$ cat config.mk
export PLATFORM = asap7
export DESIGN_NAME = mem_arbiter
export DESIGN_NICKNAME = d
export VERILOG_FILES = /design/src/rtl/mem_arb_pkg.sv /design/src/rtl/arb2_pick.sv /design/src/rtl/mem_arbiter.sv
export SDC_FILE = /design/constraint.sdc
export NUM_CORES = 1
export LEC_CHECK = 0
export ABC_AREA = 1
export ABC_CLOCK_PERIOD_IN_PS = 220
export BUFFER_PORTS_ARGS = -buffer_cell BUFx2_ASAP7_75t_R
export CORE_ASPECT_RATIO = 1.1
export CORE_MARGIN = 1.5
export CORE_UTILIZATION = 25
export CORNER = TC
export DETAILED_ROUTE_END_ITERATION = 6
export PLACE_DENSITY = 0.52
export SETUP_SLACK_MARGIN = 2.0
export SLEW_MARGIN = 0
export SYNTH_ARGS = -nofsm -noshare
export SYNTH_HDL_FRONTEND = slang
export SYNTH_SLANG_ARGS = --single-unit
export TNS_END_PERCENT = 5
$ cat constraint.sdc
# times in ps, capacitances in fF
create_clock -name clk -period 220 [get_ports clk]
set_input_delay 0 -clock clk [delete_from_list [all_inputs] [get_ports clk]]
set_output_delay 0 -clock clk [all_outputs]
set_load 1 [all_outputs]
$ cat src/rtl/mem_arb_pkg.sv
// Shared types and constants for the two-port memory arbiter.
// Round-robin arbitration is selected with MEM_ARB_RR_EN (fixed priority otherwise).
package mem_arb_pkg;

    localparam int unsigned MEM_ADDR_W = 5;
    localparam int unsigned MEM_DATA_W = 8;

    typedef enum logic [1:0] {
        ST_IDLE  = 2'd0,
        ST_ISSUE = 2'd1,
        ST_RESP  = 2'd2
    } state_t;

    localparam logic PORT_FETCH = 1'b0;
    localparam logic PORT_DATA  = 1'b1;

endpackage

$ cat src/rtl/arb2_pick.sv
// Combinational two-way request picker.
// MEM_ARB_RR_EN selects round-robin on ties; otherwise the data port always wins.
module arb2_pick
    import mem_arb_pkg::*;
(
    input  logic req0,
    input  logic req1,
`ifdef MEM_ARB_RR_EN
    input  logic rr_last,
`endif
    output logic winner_c,
    output logic any_req_c
);

    always_comb begin
        any_req_c = req0 | req1;
`ifdef MEM_ARB_RR_EN
        // On a tie, the port that did not win last time goes next
        if (req0 && req1) begin
            winner_c = (rr_last == PORT_DATA) ? PORT_FETCH : PORT_DATA;
        end else begin
            winner_c = req1 ? PORT_DATA : PORT_FETCH;
        end
`else
        winner_c = req1 ? PORT_DATA : PORT_FETCH;
`endif
    end

endmodule

$ cat src/rtl/mem_arbiter.sv
// Fetch/data arbiter and sequencer for the single-port 32x8 memory: one access per 3 cycles.
// Define MEM_ARB_RR_EN for round-robin tie-breaking; default is fixed priority to the data port.
module mem_arbiter
    import mem_arb_pkg::*;
#(
    parameter int unsigned ADDR_W = MEM_ADDR_W,
    parameter int unsigned DATA_W = MEM_DATA_W
) (
    input  logic              clk,
    input  logic              rst_n,
    input  logic              req0,
    input  logic [ADDR_W-1:0] addr0,
    input  logic              we0,
    input  logic [DATA_W-1:0] wdata0,
    output logic              ack0,
    input  logic              req1,
    input  logic [ADDR_W-1:0] addr1,
    input  logic              we1,
    input  logic [DATA_W-1:0] wdata1,
    output logic              ack1,
    output logic [DATA_W-1:0] rdata,
    output logic              busy,
    output logic [ADDR_W-1:0] mem_addr,
    output logic [DATA_W-1:0] mem_wdata,
    output logic              mem_rd,
    output logic              mem_wr,
    input  logic [DATA_W-1:0] mem_rdata
);

    state_t              state, state_d;
    logic                cmd_id, cmd_id_d;
    logic                cmd_we, cmd_we_d;
    logic [ADDR_W-1:0]   cmd_addr, cmd_addr_d;
    logic [DATA_W-1:0]   cmd_wdata, cmd_wdata_d;
    logic                ack0_d, ack1_d, rd_d, wr_d, busy_d;
    logic                winner_c, any_req_c;
`ifdef MEM_ARB_RR_EN
    logic                rr_last, rr_last_d;
`endif

    arb2_pick u_pick (
        .req0      (req0),
        .req1      (req1),
`ifdef MEM_ARB_RR_EN
        .rr_last   (rr_last),
`endif
        .winner_c  (winner_c),
        .any_req_c (any_req_c)
    );

    // Next state, command capture and next values of the registered outputs
    always_comb begin
        state_d     = state;
        cmd_id_d    = cmd_id;
        cmd_we_d    = cmd_we;
        cmd_addr_d  = cmd_addr;
        cmd_wdata_d = cmd_wdata;
        ack0_d      = 1'b0;
        ack1_d      = 1'b0;
        rd_d        = 1'b0;
        wr_d        = 1'b0;
        busy_d      = 1'b0;
`ifdef MEM_ARB_RR_EN
        rr_last_d   = rr_last;
`endif
        case (state)
            ST_IDLE: begin
                if (any_req_c) begin
                    state_d     = ST_ISSUE;
                    cmd_id_d    = winner_c;
                    cmd_we_d    = (winner_c == PORT_DATA) ? we1    : we0;
                    cmd_addr_d  = (winner_c == PORT_DATA) ? addr1  : addr0;
                    cmd_wdata_d = (winner_c == PORT_DATA) ? wdata1 : wdata0;
                    rd_d        = !cmd_we_d;
                    wr_d        = cmd_we_d;
                    busy_d      = 1'b1;
`ifdef MEM_ARB_RR_EN
                    rr_last_d   = winner_c;
`endif
                end
            end
            ST_ISSUE: begin
                state_d = ST_RESP;
                busy_d  = 1'b1;
                ack0_d  = (cmd_id == PORT_FETCH);
                ack1_d  = (cmd_id == PORT_DATA);
            end
            ST_RESP: begin
                state_d = ST_IDLE;
            end
            default: begin
                state_d = ST_IDLE;
            end
        endcase
    end

    always_ff @(posedge clk or negedge rst_n) begin
        if (!rst_n) begin
            state     <= ST_IDLE;
            cmd_id    <= PORT_FETCH;
            cmd_we    <= 1'b0;
            cmd_addr  <= '0;
            cmd_wdata <= '0;
            ack0      <= 1'b0;
            ack1      <= 1'b0;
            mem_rd    <= 1'b0;
            mem_wr    <= 1'b0;
            busy      <= 1'b0;
`ifdef MEM_ARB_RR_EN
            rr_last   <= PORT_DATA;
`endif
        end else begin
            state     <= state_d;
            cmd_id    <= cmd_id_d;
            cmd_we    <= cmd_we_d;
            cmd_addr  <= cmd_addr_d;
            cmd_wdata <= cmd_wdata_d;
            ack0      <= ack0_d;
            ack1      <= ack1_d;
            mem_rd    <= rd_d;
            mem_wr    <= wr_d;
            busy      <= busy_d;
`ifdef MEM_ARB_RR_EN
            rr_last   <= rr_last_d;
`endif
        end
    end

    // The command registers drive the memory pins directly; rd/wr strobes qualify them
    assign mem_addr  = cmd_addr;
    assign mem_wdata = cmd_wdata;

    // Memory output is registered, so read data is passed straight through during the ack cycle
    assign rdata = ((ack0 || ack1) && !cmd_we) ? mem_rdata : '0;

endmodule

==> flow_metrics.tcl, run 1 <==
set metrics [dict create \
    cp_num_cells 4 \
    required_ps 253 \
    leakagePower_nw 21.70 \
    m2_usage_pct 8.621 \
    syn_inst 158 \
    crit_type "reg -> reg" \
    worstHoldPathType "in -> reg" \
    grt_max_degree 24 \
    peakVddDrop_uv 5202 \
    die_area_um2 144.7 \
    drive_gt1_share_pct 52.82 \
    tns_ps 0 \
    clock_latency_ps 47 \
    setup_viol 0 \
    coreArea_um2 78.82 \
    slew_headroom_pct 69.62 \
    die_h_um 12.47 \
    cts_hold_buffers 55 \
    die_w_um 11.61 \
    fmax_ghz 4.727 \
    cts-root-buf "BUFx2" \
    syn_to_final_growth_pct 56.48 \
    htree_levels 1 \
    synth_comb_area_leader "simple AND/OR/NAND/NOR gates" \
    yosysTopAreaCellShare_pct 40.94 \
    r2r_slack_ps 8 \
    clock_sink_count 22 \
    yosys_warnings 1 \
    dr_wl_m3_um 218 \
    rows 34 \
    multiInputGateArea_um2 9.477 \
    crit_path_end_kind "flop" \
    top_usage_layer "M2" \
    critPathSlowestCell "DFFASRHQNx1" \
    outcome "completed" \
    syn_avg_cell_area_um2 0.1289 \
    critical_path_arrival_ps 245 \
    synth_area_leaders "DFFASRHQNx1, OAI21x1, NAND2x1, INVx1, OR2x2" \
    routabilityCongestion 0.4989 \
    n_antenna_cell 0 \
    dr_total_vias 1744 \
    critPathMaxFanout 15 \
    first_pass_iters 2 \
    drc 0 \
    drv_slew 0 \
    fillers 432 \
    min_period_ps 211.5 \
    grt_pass1_vias 1738 \
    drtIter0Drc 13 \
    syn-cell-area_um2 20.37 \
    m4_length_um 34 \
    wl_per_cell_um 1.257 \
    grt_use_total_pct 4.119 \
    worstMarginPinSlew_ps 97.21 \
    grt_pass1_wl_um 778 \
    hpwl_um 369.4 \
    synth_fa_ha_area_share_pct 0 \
    path_delay_family "flip-flops" \
    ys_ff_latch 22 \
    ios 66 \
    worst-path-buf-inv 1 \
    path_clk_slew_ps 38 \
    synth_compound_area_share_pct 21.62 \
    cts-buffers-inserted 3 \
    grt_setup_unrepaired "no" \
    cts_setup_buffers 0 \
    synth.largest_area_cell "DFFASRHQNx1" \
    cts_tree "done" \
    powerDensity_nw_per_um2 20710 \
    ctsResizeCount 0 \
    cap_violations 0 \
    nets 342 \
    fin_worst_skew_ps 4.038 \
    io_buffers 65 \
    postRouteAntennaNets 0 \
    gr-total-overflow 0 \
    hold_path_depth 5 \
    yosysUniqueCellTypes 20 \
    r2r_cells 4 \
    slowest_delay_ps 85 \
    wl_um 464 \
    m4_usage_pct 1.180 \
    yosys.area_share.simple_pct 24.91 \
    initial_core_util_pct 25.84 \
    p_total_mw 0.6600 \
    seq_area_um2 8.340 \
    m3_usage_pct 8.151 \
    worstPathCellList "AND2x4, NAND2x2, OAI21x1, BUFx2" \
    clockBufferDepth 2 \
    synth-xor-area-share_pct 0 \
    hold_viol 0 \
    startpoint_type "flop" \
    yosysSeqAreaShare_pct 40.94 \
    fin_crit_sh_pct 96.15 \
    via_per_inst 4.726 \
    m2_length_um 177 \
]
-- sequential cells by signal (all words and copies together), names as in the netlist --
signal,count
mem_wdata,8
mem_addr,5
state,2
ack0,1
ack1,1
busy,1
cmd_id,1
cmd_we,1
mem_rd,1
mem_wr,1
-- cell usage in the layout (no fill, tap or decap) --
cell | netlist | final
NOR2x1 | 3 | 3
AO21x1 | 1 | 1
DFFASRHQNx1 | 22 | 22
INVx2 | 1 | 1
INVx1 | 36 | 36
AND2x2 | 3 | 3
NAND2x1 | 27 | 27
BUFx3 | 1 | 3
BUFx2 | 0 | 124
NOR2x2 | 2 | 2
OR2x2 | 13 | 13
OA211x2 | 8 | 8
BUFx8 | 0 | 1
TIEHIx1 | 1 | 22
AND2x4 | 1 | 1
NAND2x2 | 3 | 3
OAI21x1 | 29 | 29
AND3x1 | 2 | 2
-- synth_stat cells --
cell and n:
AND2x4 1, NOR2x2 2, BUFx6f 2, AND3x1 2, OA211x2 8, OR2x2 13
BUFx3 1, BUFx5 1, NAND2x2 3, NAND2x1 27, INVx1 36, DFFASRHQNx1 22
BUFx12f 1, OAI21x1 29, AND2x2 3, NOR2x1 3, BUFx4f 1, INVx2 1
AO21x1 1, TIEHIx1 1
-- metal layers --
layer	up-vias	part of all wire (%)
M2	896	38
M4	30	7.3
M1	741	-
M7	-	0
M5	0	7.1
M3	77	47
M6	0	0
-- worst min-delay path, cell delays in order --
cell and delay (ps):
BUFx2 15, OR2x2 22, NAND2x1 8, BUFx2 17
OAI21x1 8
-- where the power goes --
| group | internal, mW | leakage, nW | total (mW) | switching (mW) |
|---|---|---|---|---|
| sequential | 0.195 | 3.74 | 0.223 | 0.0284 |
| clock | 0.0294 | 0.443 | 0.0650 | 0.0356 |
| combinational | 0.170 | 17.5 | 0.372 | 0.201 |
-- area by class of cell --
| cell class | instances | share of cell area [%] |
|---|---|---|
| multi-input combinational | 92 | 29.73 |
| tie | 22 | 3.019 |
| sequential | 22 | 26.17 |
| clock buffer | 4 | 1.235 |
| inverter | 37 | 5.124 |
| timing repair buffer | 124 | 28.50 |
| tap | 68 | 6.221 |
-- metrics by stage --
step	utilization [%]	hold slack (ps)	cell area (µm²)	instances	setup slack, ps
2_1_floorplan	-	-21.16	21.29	179	24.91
3_3_place_gp	34.76	18.29	27.40	309	26.01
3_5_place_dp	34.76	17.92	27.40	309	23.51
4_1_cts	40.34	0.2296	31.80	368	9.501
5_1_grt	40.44	0.5324	31.87	369	3.149
6_report	40.44	1.690	31.87	369	8.469
-- cell families (layout without fill, tap and decap cells) --
logic type	Yosys count	after routing
simple gates	54	54
buf+inv	43	165
compound gates	38	38
flops	22	22
other cells	1	22
-- final timing paths --
path                                       endpoint                  from
hold reg to reg                  cmd_id$_DFFE_PN0P_    cmd_id$_DFFE_PN0P_
setup reg to reg           mem_wdata[5]$_DFFE_PN0P_  state[1]$_DFFE_PN0P_
setup / recovery           mem_wdata[5]$_DFFE_PN0P_  state[1]$_DFFE_PN0P_
min in group asynchronous  mem_wdata[0]$_DFFE_PN0P_                 rst_n
hold / removal             mem_wdata[6]$_DFFE_PN0P_             wdata0[6]
max in group asynchronous   mem_addr[3]$_DFFE_PN0P_                 rst_n
Power figures use the tool's default switching activity.
==> run 2: changes to the inputs <==
--- a/config.mk
+++ b/config.mk
@@ -18,5 +18,7 @@
 export SLEW_MARGIN = 0
 export SYNTH_ARGS = -nofsm -noshare
 export SYNTH_HDL_FRONTEND = slang
+export SYNTH_HIERARCHICAL = 1
+export SYNTH_MINIMUM_KEEP_SIZE = 0
 export SYNTH_SLANG_ARGS = --single-unit
 export TNS_END_PERCENT = 5
==> flow_metrics.tcl, run 2 <==
set metrics [dict create \
    syn_avg_cell_area_um2 0.1231 \
    via_per_inst 4.646 \
    dr_total_vias 1812 \
    m2_length_um 175 \
    synth_common_cells "INVx1, NAND2x1, OAI21x1" \
    postRouteAntennaNets 0 \
    multiInputGateArea_um2 9.287 \
    yosys_warnings 33 \
    drive_gt1_share_pct 48.44 \
    pre_cts_slack_ps 17.80 \
    leakagePower_nw 22.47 \
    grt_use_total_pct 4.112 \
    powerDensity_nw_per_um2 19920 \
    syn_inst 173 \
    die_h_um 12.68 \
    fin_worst_skew_ps 4.091 \
    ios 66 \
    synth_flop_cell "DFFASRHQNx1" \
    ctsResizeCount 0 \
    coreArea_um2 82.67 \
    die_w_um 11.80 \
    fmax_ghz 4.866 \
    highest_layer "M5" \
    synthArstFlopShare_pct 100.0 \
    worstHoldPathType "in -> reg" \
    die_area_um2 149.6 \
    rows 35 \
    slew_headroom_pct 68.44 \
    drc 0 \
    cts-root-buf "BUFx2" \
    yosysSeqAreaShare_pct 39.15 \
    peakVddDrop_uv 3625 \
    clock_sink_count 22 \
    critPathMaxFanout 9 \
    synth.largest_area_cell "DFFASRHQNx1" \
    tns_ps 0 \
    first_pass_iters 3 \
    clock_latency_ps 47 \
    cts_setup_buffers 0 \
    grt_pass1_wl_um 812 \
    grt_pass1_vias 1879 \
    grt_max_degree 23 \
    drv_slew 0 \
    crit_type "reg -> out" \
    initial_core_util_pct 25.77 \
    gr-total-overflow 0 \
    cap_violations 0 \
    largest_reg_flops 8 \
    seq_area_um2 8.340 \
    m4_length_um 44 \
    layout_commonest_cell "BUFx2" \
    routabilityCongestion 0.4967 \
    nets 361 \
    yosysUniqueCellTypes 18 \
    worstMarginPinSlew_ps 101.0 \
    layout_common_cells "BUFx2, INVx1, NAND2x1, OAI21x1" \
    fin_util_pct 40.14 \
    crit_path_end_kind "primary output" \
    cts_tree "done" \
    syn_to_final_growth_pct 55.79 \
    io_buffers 65 \
    dr_wl_m3_um 229 \
    fillers 481 \
    yosysTopAreaCellShare_pct 39.15 \
    n_antenna_cell 0 \
    wl_per_cell_um 1.259 \
    cts-buffers-inserted 3 \
    yosys.cell_count.top_type "INVx1" \
    grt_setup_unrepaired "no" \
    p_total_mw 0.6612 \
    drtIter0Drc 12 \
    hold_viol 0 \
    startpoint_type "flop" \
    path_clk_slew_ps 37 \
    clockBufferDepth 2 \
    hpwl_um 387.4 \
    critical_path_arrival_ps 206 \
    ys_ff_latch 22 \
    fin_ws_ps 14.48 \
    syn-cell-area_um2 21.30 \
    synth_area_leaders "DFFASRHQNx1, NAND2x1, OAI21x1, INVx1, OA211x2" \
    outcome "completed" \
    wl_um 491 \
    htree_levels 1 \
    min_period_ps 205.5 \
    required_ps 220 \
    setup_viol 0 \
    fin_crit_sh_pct 93.42 \
]
run 2: path summary, 6_finish.rpt:
path | startpoint | end | slack, ps | depth (start not counted)
hold / removal | we1 | cmd_we$_DFFE_PN0P_ | 3 | 6
hold reg to reg | cmd_id$_DFFE_PN0P_ | ack0$_DFF_PN0_ | 61 | 1
min in group asynchronous | rst_n | mem_wdata[4]$_DFFE_PN0P_ | 4 | 4
setup reg to reg | state[1]$_DFFE_PN0P_ | mem_wdata[1]$_DFFE_PN0P_ | 15 | 4
max in group asynchronous | rst_n | mem_rd$_DFF_PN0_ | 185 | 4
setup / recovery | cmd_we$_DFFE_PN0P_ | rdata[4] | 14 | 2
run 2: cells by family after synthesis:
logic type      count (synthesis)  share of synthesized area [%]
buf+inv                        61                          17.04
simple gates                   50                          22.31
other cells                     1                         0.2053
flops                          22                          39.15
compound gates                 39                          21.29
run 2: power breakdown:
part / internal [mW] / leakage, nW / switching (mW)
sequential: 0.195 / 3.75 / 0.0329
combinational: 0.166 / 18.3 / 0.203
clock: 0.0293 / 0.443 / 0.0351
run 2: per-stage QoR:
step | hold slack (ps) | cell area, µm² | instances
final | 2.969 | 33.18 | 390
after global routing | 5.022 | 33.18 | 390
after CTS | 2.146 | 33.18 | 390
after detailed placement | 18.69 | 28.49 | 327
after global placement | 19.02 | 28.49 | 327
after floorplan | -21.16 | 22.22 | 194
run 2: routing by layer:
| layer | track usage, % | up-vias |
|---|---|---|
| M1 | - | 777 |
| M2 | 8.164 | 910 |
| M3 | 8.300 | 92 |
| M4 | 1.217 | 33 |
| M5 | 2.428 | 0 |
| M6 | 0 | 0 |
| M7 | 0 | - |
run 2: cell type report:
| type | count | area share [%] |
|---|---|---|
| repair buffers | 129 | 28.91 |
| clock buffers | 4 | 1.186 |
| flip-flops and latches | 22 | 25.13 |
| inverters | 54 | 7.733 |
| well taps | 70 | 6.151 |
| multi-input cells | 89 | 27.99 |
| tie cells | 22 | 2.900 |
run 2: critical path, cell delays in order (launching register included):
cell and delay [ps]:
DFFASRHQNx1 85, OA211x2 52, BUFx2 21
run 2: timing repair:
action	4_1_cts	5_1_grt
endpoints found under the hold margin	39	0
hold buffers	59	0
setup endpoints to repair	0	0
==> run 3: changes to the inputs <==
--- a/config.mk
+++ b/config.mk
@@ -13,6 +13,7 @@
 export CORE_UTILIZATION = 25
 export CORNER = TC
 export DETAILED_ROUTE_END_ITERATION = 6
+export GPL_TIMING_DRIVEN = 0
 export PLACE_DENSITY = 0.52
 export SETUP_SLACK_MARGIN = 2.0
 export SLEW_MARGIN = 0
==> flow_metrics.tcl, run 3 (synthesis results as in run 2) <==
set metrics [dict create \
    gr-total-overflow 0 \
    m4_length_um 41 \
    m2_length_um 176 \
    grt_max_degree 23 \
    fin_worst_skew_ps 4.989 \
    critical_path_arrival_ps 209 \
    cts_tree "done" \
    worstPathCellList "OA211x2, BUFx2" \
    cp_num_cells 2 \
    largest_reg_flops 8 \
    critPathMaxFanout 9 \
    ctsResizeCount 0 \
    die_area_um2 149.6 \
    fillers 460 \
    hold_viol 0 \
    rows 35 \
    routabilityCongestion 0.4968 \
    r2r_slack_ps 17 \
    drc 0 \
    wl_per_cell_um 1.256 \
    ios 66 \
    peakVddDrop_uv 3875 \
    cap_violations 0 \
    p_clk_share_pct 8.2 \
    path_clk_slew_ps 41 \
    die_w_um 11.80 \
    switching_share_pct 41.48 \
    dr_wl_m3_um 237 \
    die_h_um 12.68 \
    worstMarginPinSlew_ps 94.98 \
    crit_path_end_kind "primary output" \
    worst-path-buf-inv 1 \
    coreArea_um2 82.67 \
    grt_pass1_wl_um 818 \
    r2r_end "mem_addr[2]$_DFFE_PN0P_" \
    slowest_delay_ps 86 \
    combinationalPowerShare_pct 58.9 \
    drtIter0Drc 16 \
    hpwl_um 385.9 \
    dr_total_vias 1814 \
    layout_commonest_cell "BUFx2" \
    grt_setup_unrepaired "yes" \
    r2r-start "state[0]$_DFFE_PN0P_" \
    layout_common_cells "BUFx2, INVx1, NAND2x1, OAI21x1" \
    cts-root-buf "BUFx2" \
    powerDensity_nw_per_um2 19850 \
    setup_viol 0 \
    n_antenna_cell 0 \
    worstHoldStart "req1" \
    power.switching_mw 0.2784 \
    crit_type "reg -> out" \
    fmax_ghz 4.794 \
    grt_pass1_vias 1938 \
    r2r_cells 4 \
    startpoint_type "flop" \
    endpoint "rdata[5]" \
    clock_latency_ps 49 \
    syn_to_final_growth_pct 58.73 \
    initial_core_util_pct 25.77 \
    seqPwrFrac_pct 33.0 \
    grt_use_total_pct 4.199 \
    fin_crit_sh_pct 94.81 \
    drive_gt1_share_pct 49.07 \
    nets 365 \
    clockBufferDepth 2 \
    min_period_ps 208.6 \
    critical_path.startpoint "cmd_we$_DFFE_PN0P_" \
    required_ps 220 \
    path_delay_family "flip-flops" \
    tns_ps 0 \
    cts-buffers-inserted 3 \
    htree_levels 1 \
    io_buffers 65 \
    postRouteAntennaNets 0 \
    first_pass_iters 3 \
    outcome "completed" \
    p_total_mw 0.6713 \
    clock_sink_count 22 \
    critPathSlowestCell "DFFASRHQNx1" \
    internal-power_mw 0.3928 \
    via_per_inst 4.604 \
    wl_um 495 \
    slew_headroom_pct 70.32 \
    leakagePower_nw 23.45 \
    worstHoldPathType "in -> reg" \
    drv_slew 0 \
]
==> run 3: timing repair <==
action                                  CTS  global route
endpoints found under the setup margin    0            10
endpoints found under the hold margin    39             0
hold buffers                             60             0
setup buffers                             0             1
==> run 3: per-stage QoR <==
step	std cells	hold slack [ps]	instance area (µm²)	util (%)	setup slack [ps]
4_1_cts	393	4.469	33.67	40.72	2.758
2_1_floorplan	194	-21.16	22.22	-	18.80
3_3_place_gp	329	19.34	29.00	35.08	9.056
3_5_place_dp	329	19.35	29.00	35.08	7.948
6_report	394	3.617	33.81	40.90	11.42
5_1_grt	394	2.461	33.81	40.90	1.989
==> run 3: area by class of cell <==
class	count	area [µm²]	area share, %
clock buffer	3	0.2187	0.6468
clock inverter	1	0.07290	0.2156
tap	70	2.041	6.037
tie	22	0.9623	2.846
multi-input combinational	89	9.287	27.47
buffer	7	1.064	3.148
timing repair buffer	126	9.258	27.38
inverter	54	2.566	7.589
sequential	22	8.340	24.67
==> run 3: worst min-delay path by stage <==
stage                         endpoint  slack [ps]  cells after the start
4_1_cts                 busy$_DFF_PN0_           4                      5
2_1_floorplan           ack0$_DFF_PN0_         -21                      0
6_report                busy$_DFF_PN0_           4                      5
5_1_grt                 busy$_DFF_PN0_           2                      5
3_5_place_dp   mem_addr[4]$_DFFE_PN0P_          19                      1
3_3_place_gp   mem_addr[4]$_DFFE_PN0P_          19                      1
==> run 3: metal layers <==
layer | global-route usage [%] | share of wire (%)
M2 | 7.913 | 36
M3 | 8.982 | 48
M4 | 1.135 | 8.3
M5 | 2.374 | 7.9
M6 | 0 | 0
M7 | 0 | 0
==> run 3: worst register-to-register path, stage by stage (launching register included) <==
cell,delay (ps)
DFFASRHQNx1,89
NAND2x2,37
BUFx6f,33
OAI21x1,15
OAI21x1,9
==> run 3: power groups by stage <==
stage | Clock, mW | Sequential [mW] | Combinational [mW]
final | 0.0548 | 0.221 | 0.395
after global routing | 0.0591 | 0.225 | 0.421
after CTS | 0.0561 | 0.228 | 0.388
after detailed placement | 0 | 0.233 | 0.354
after global placement | 0 | 0.232 | 0.352
after floorplan | 0 | 0.230 | 0.251
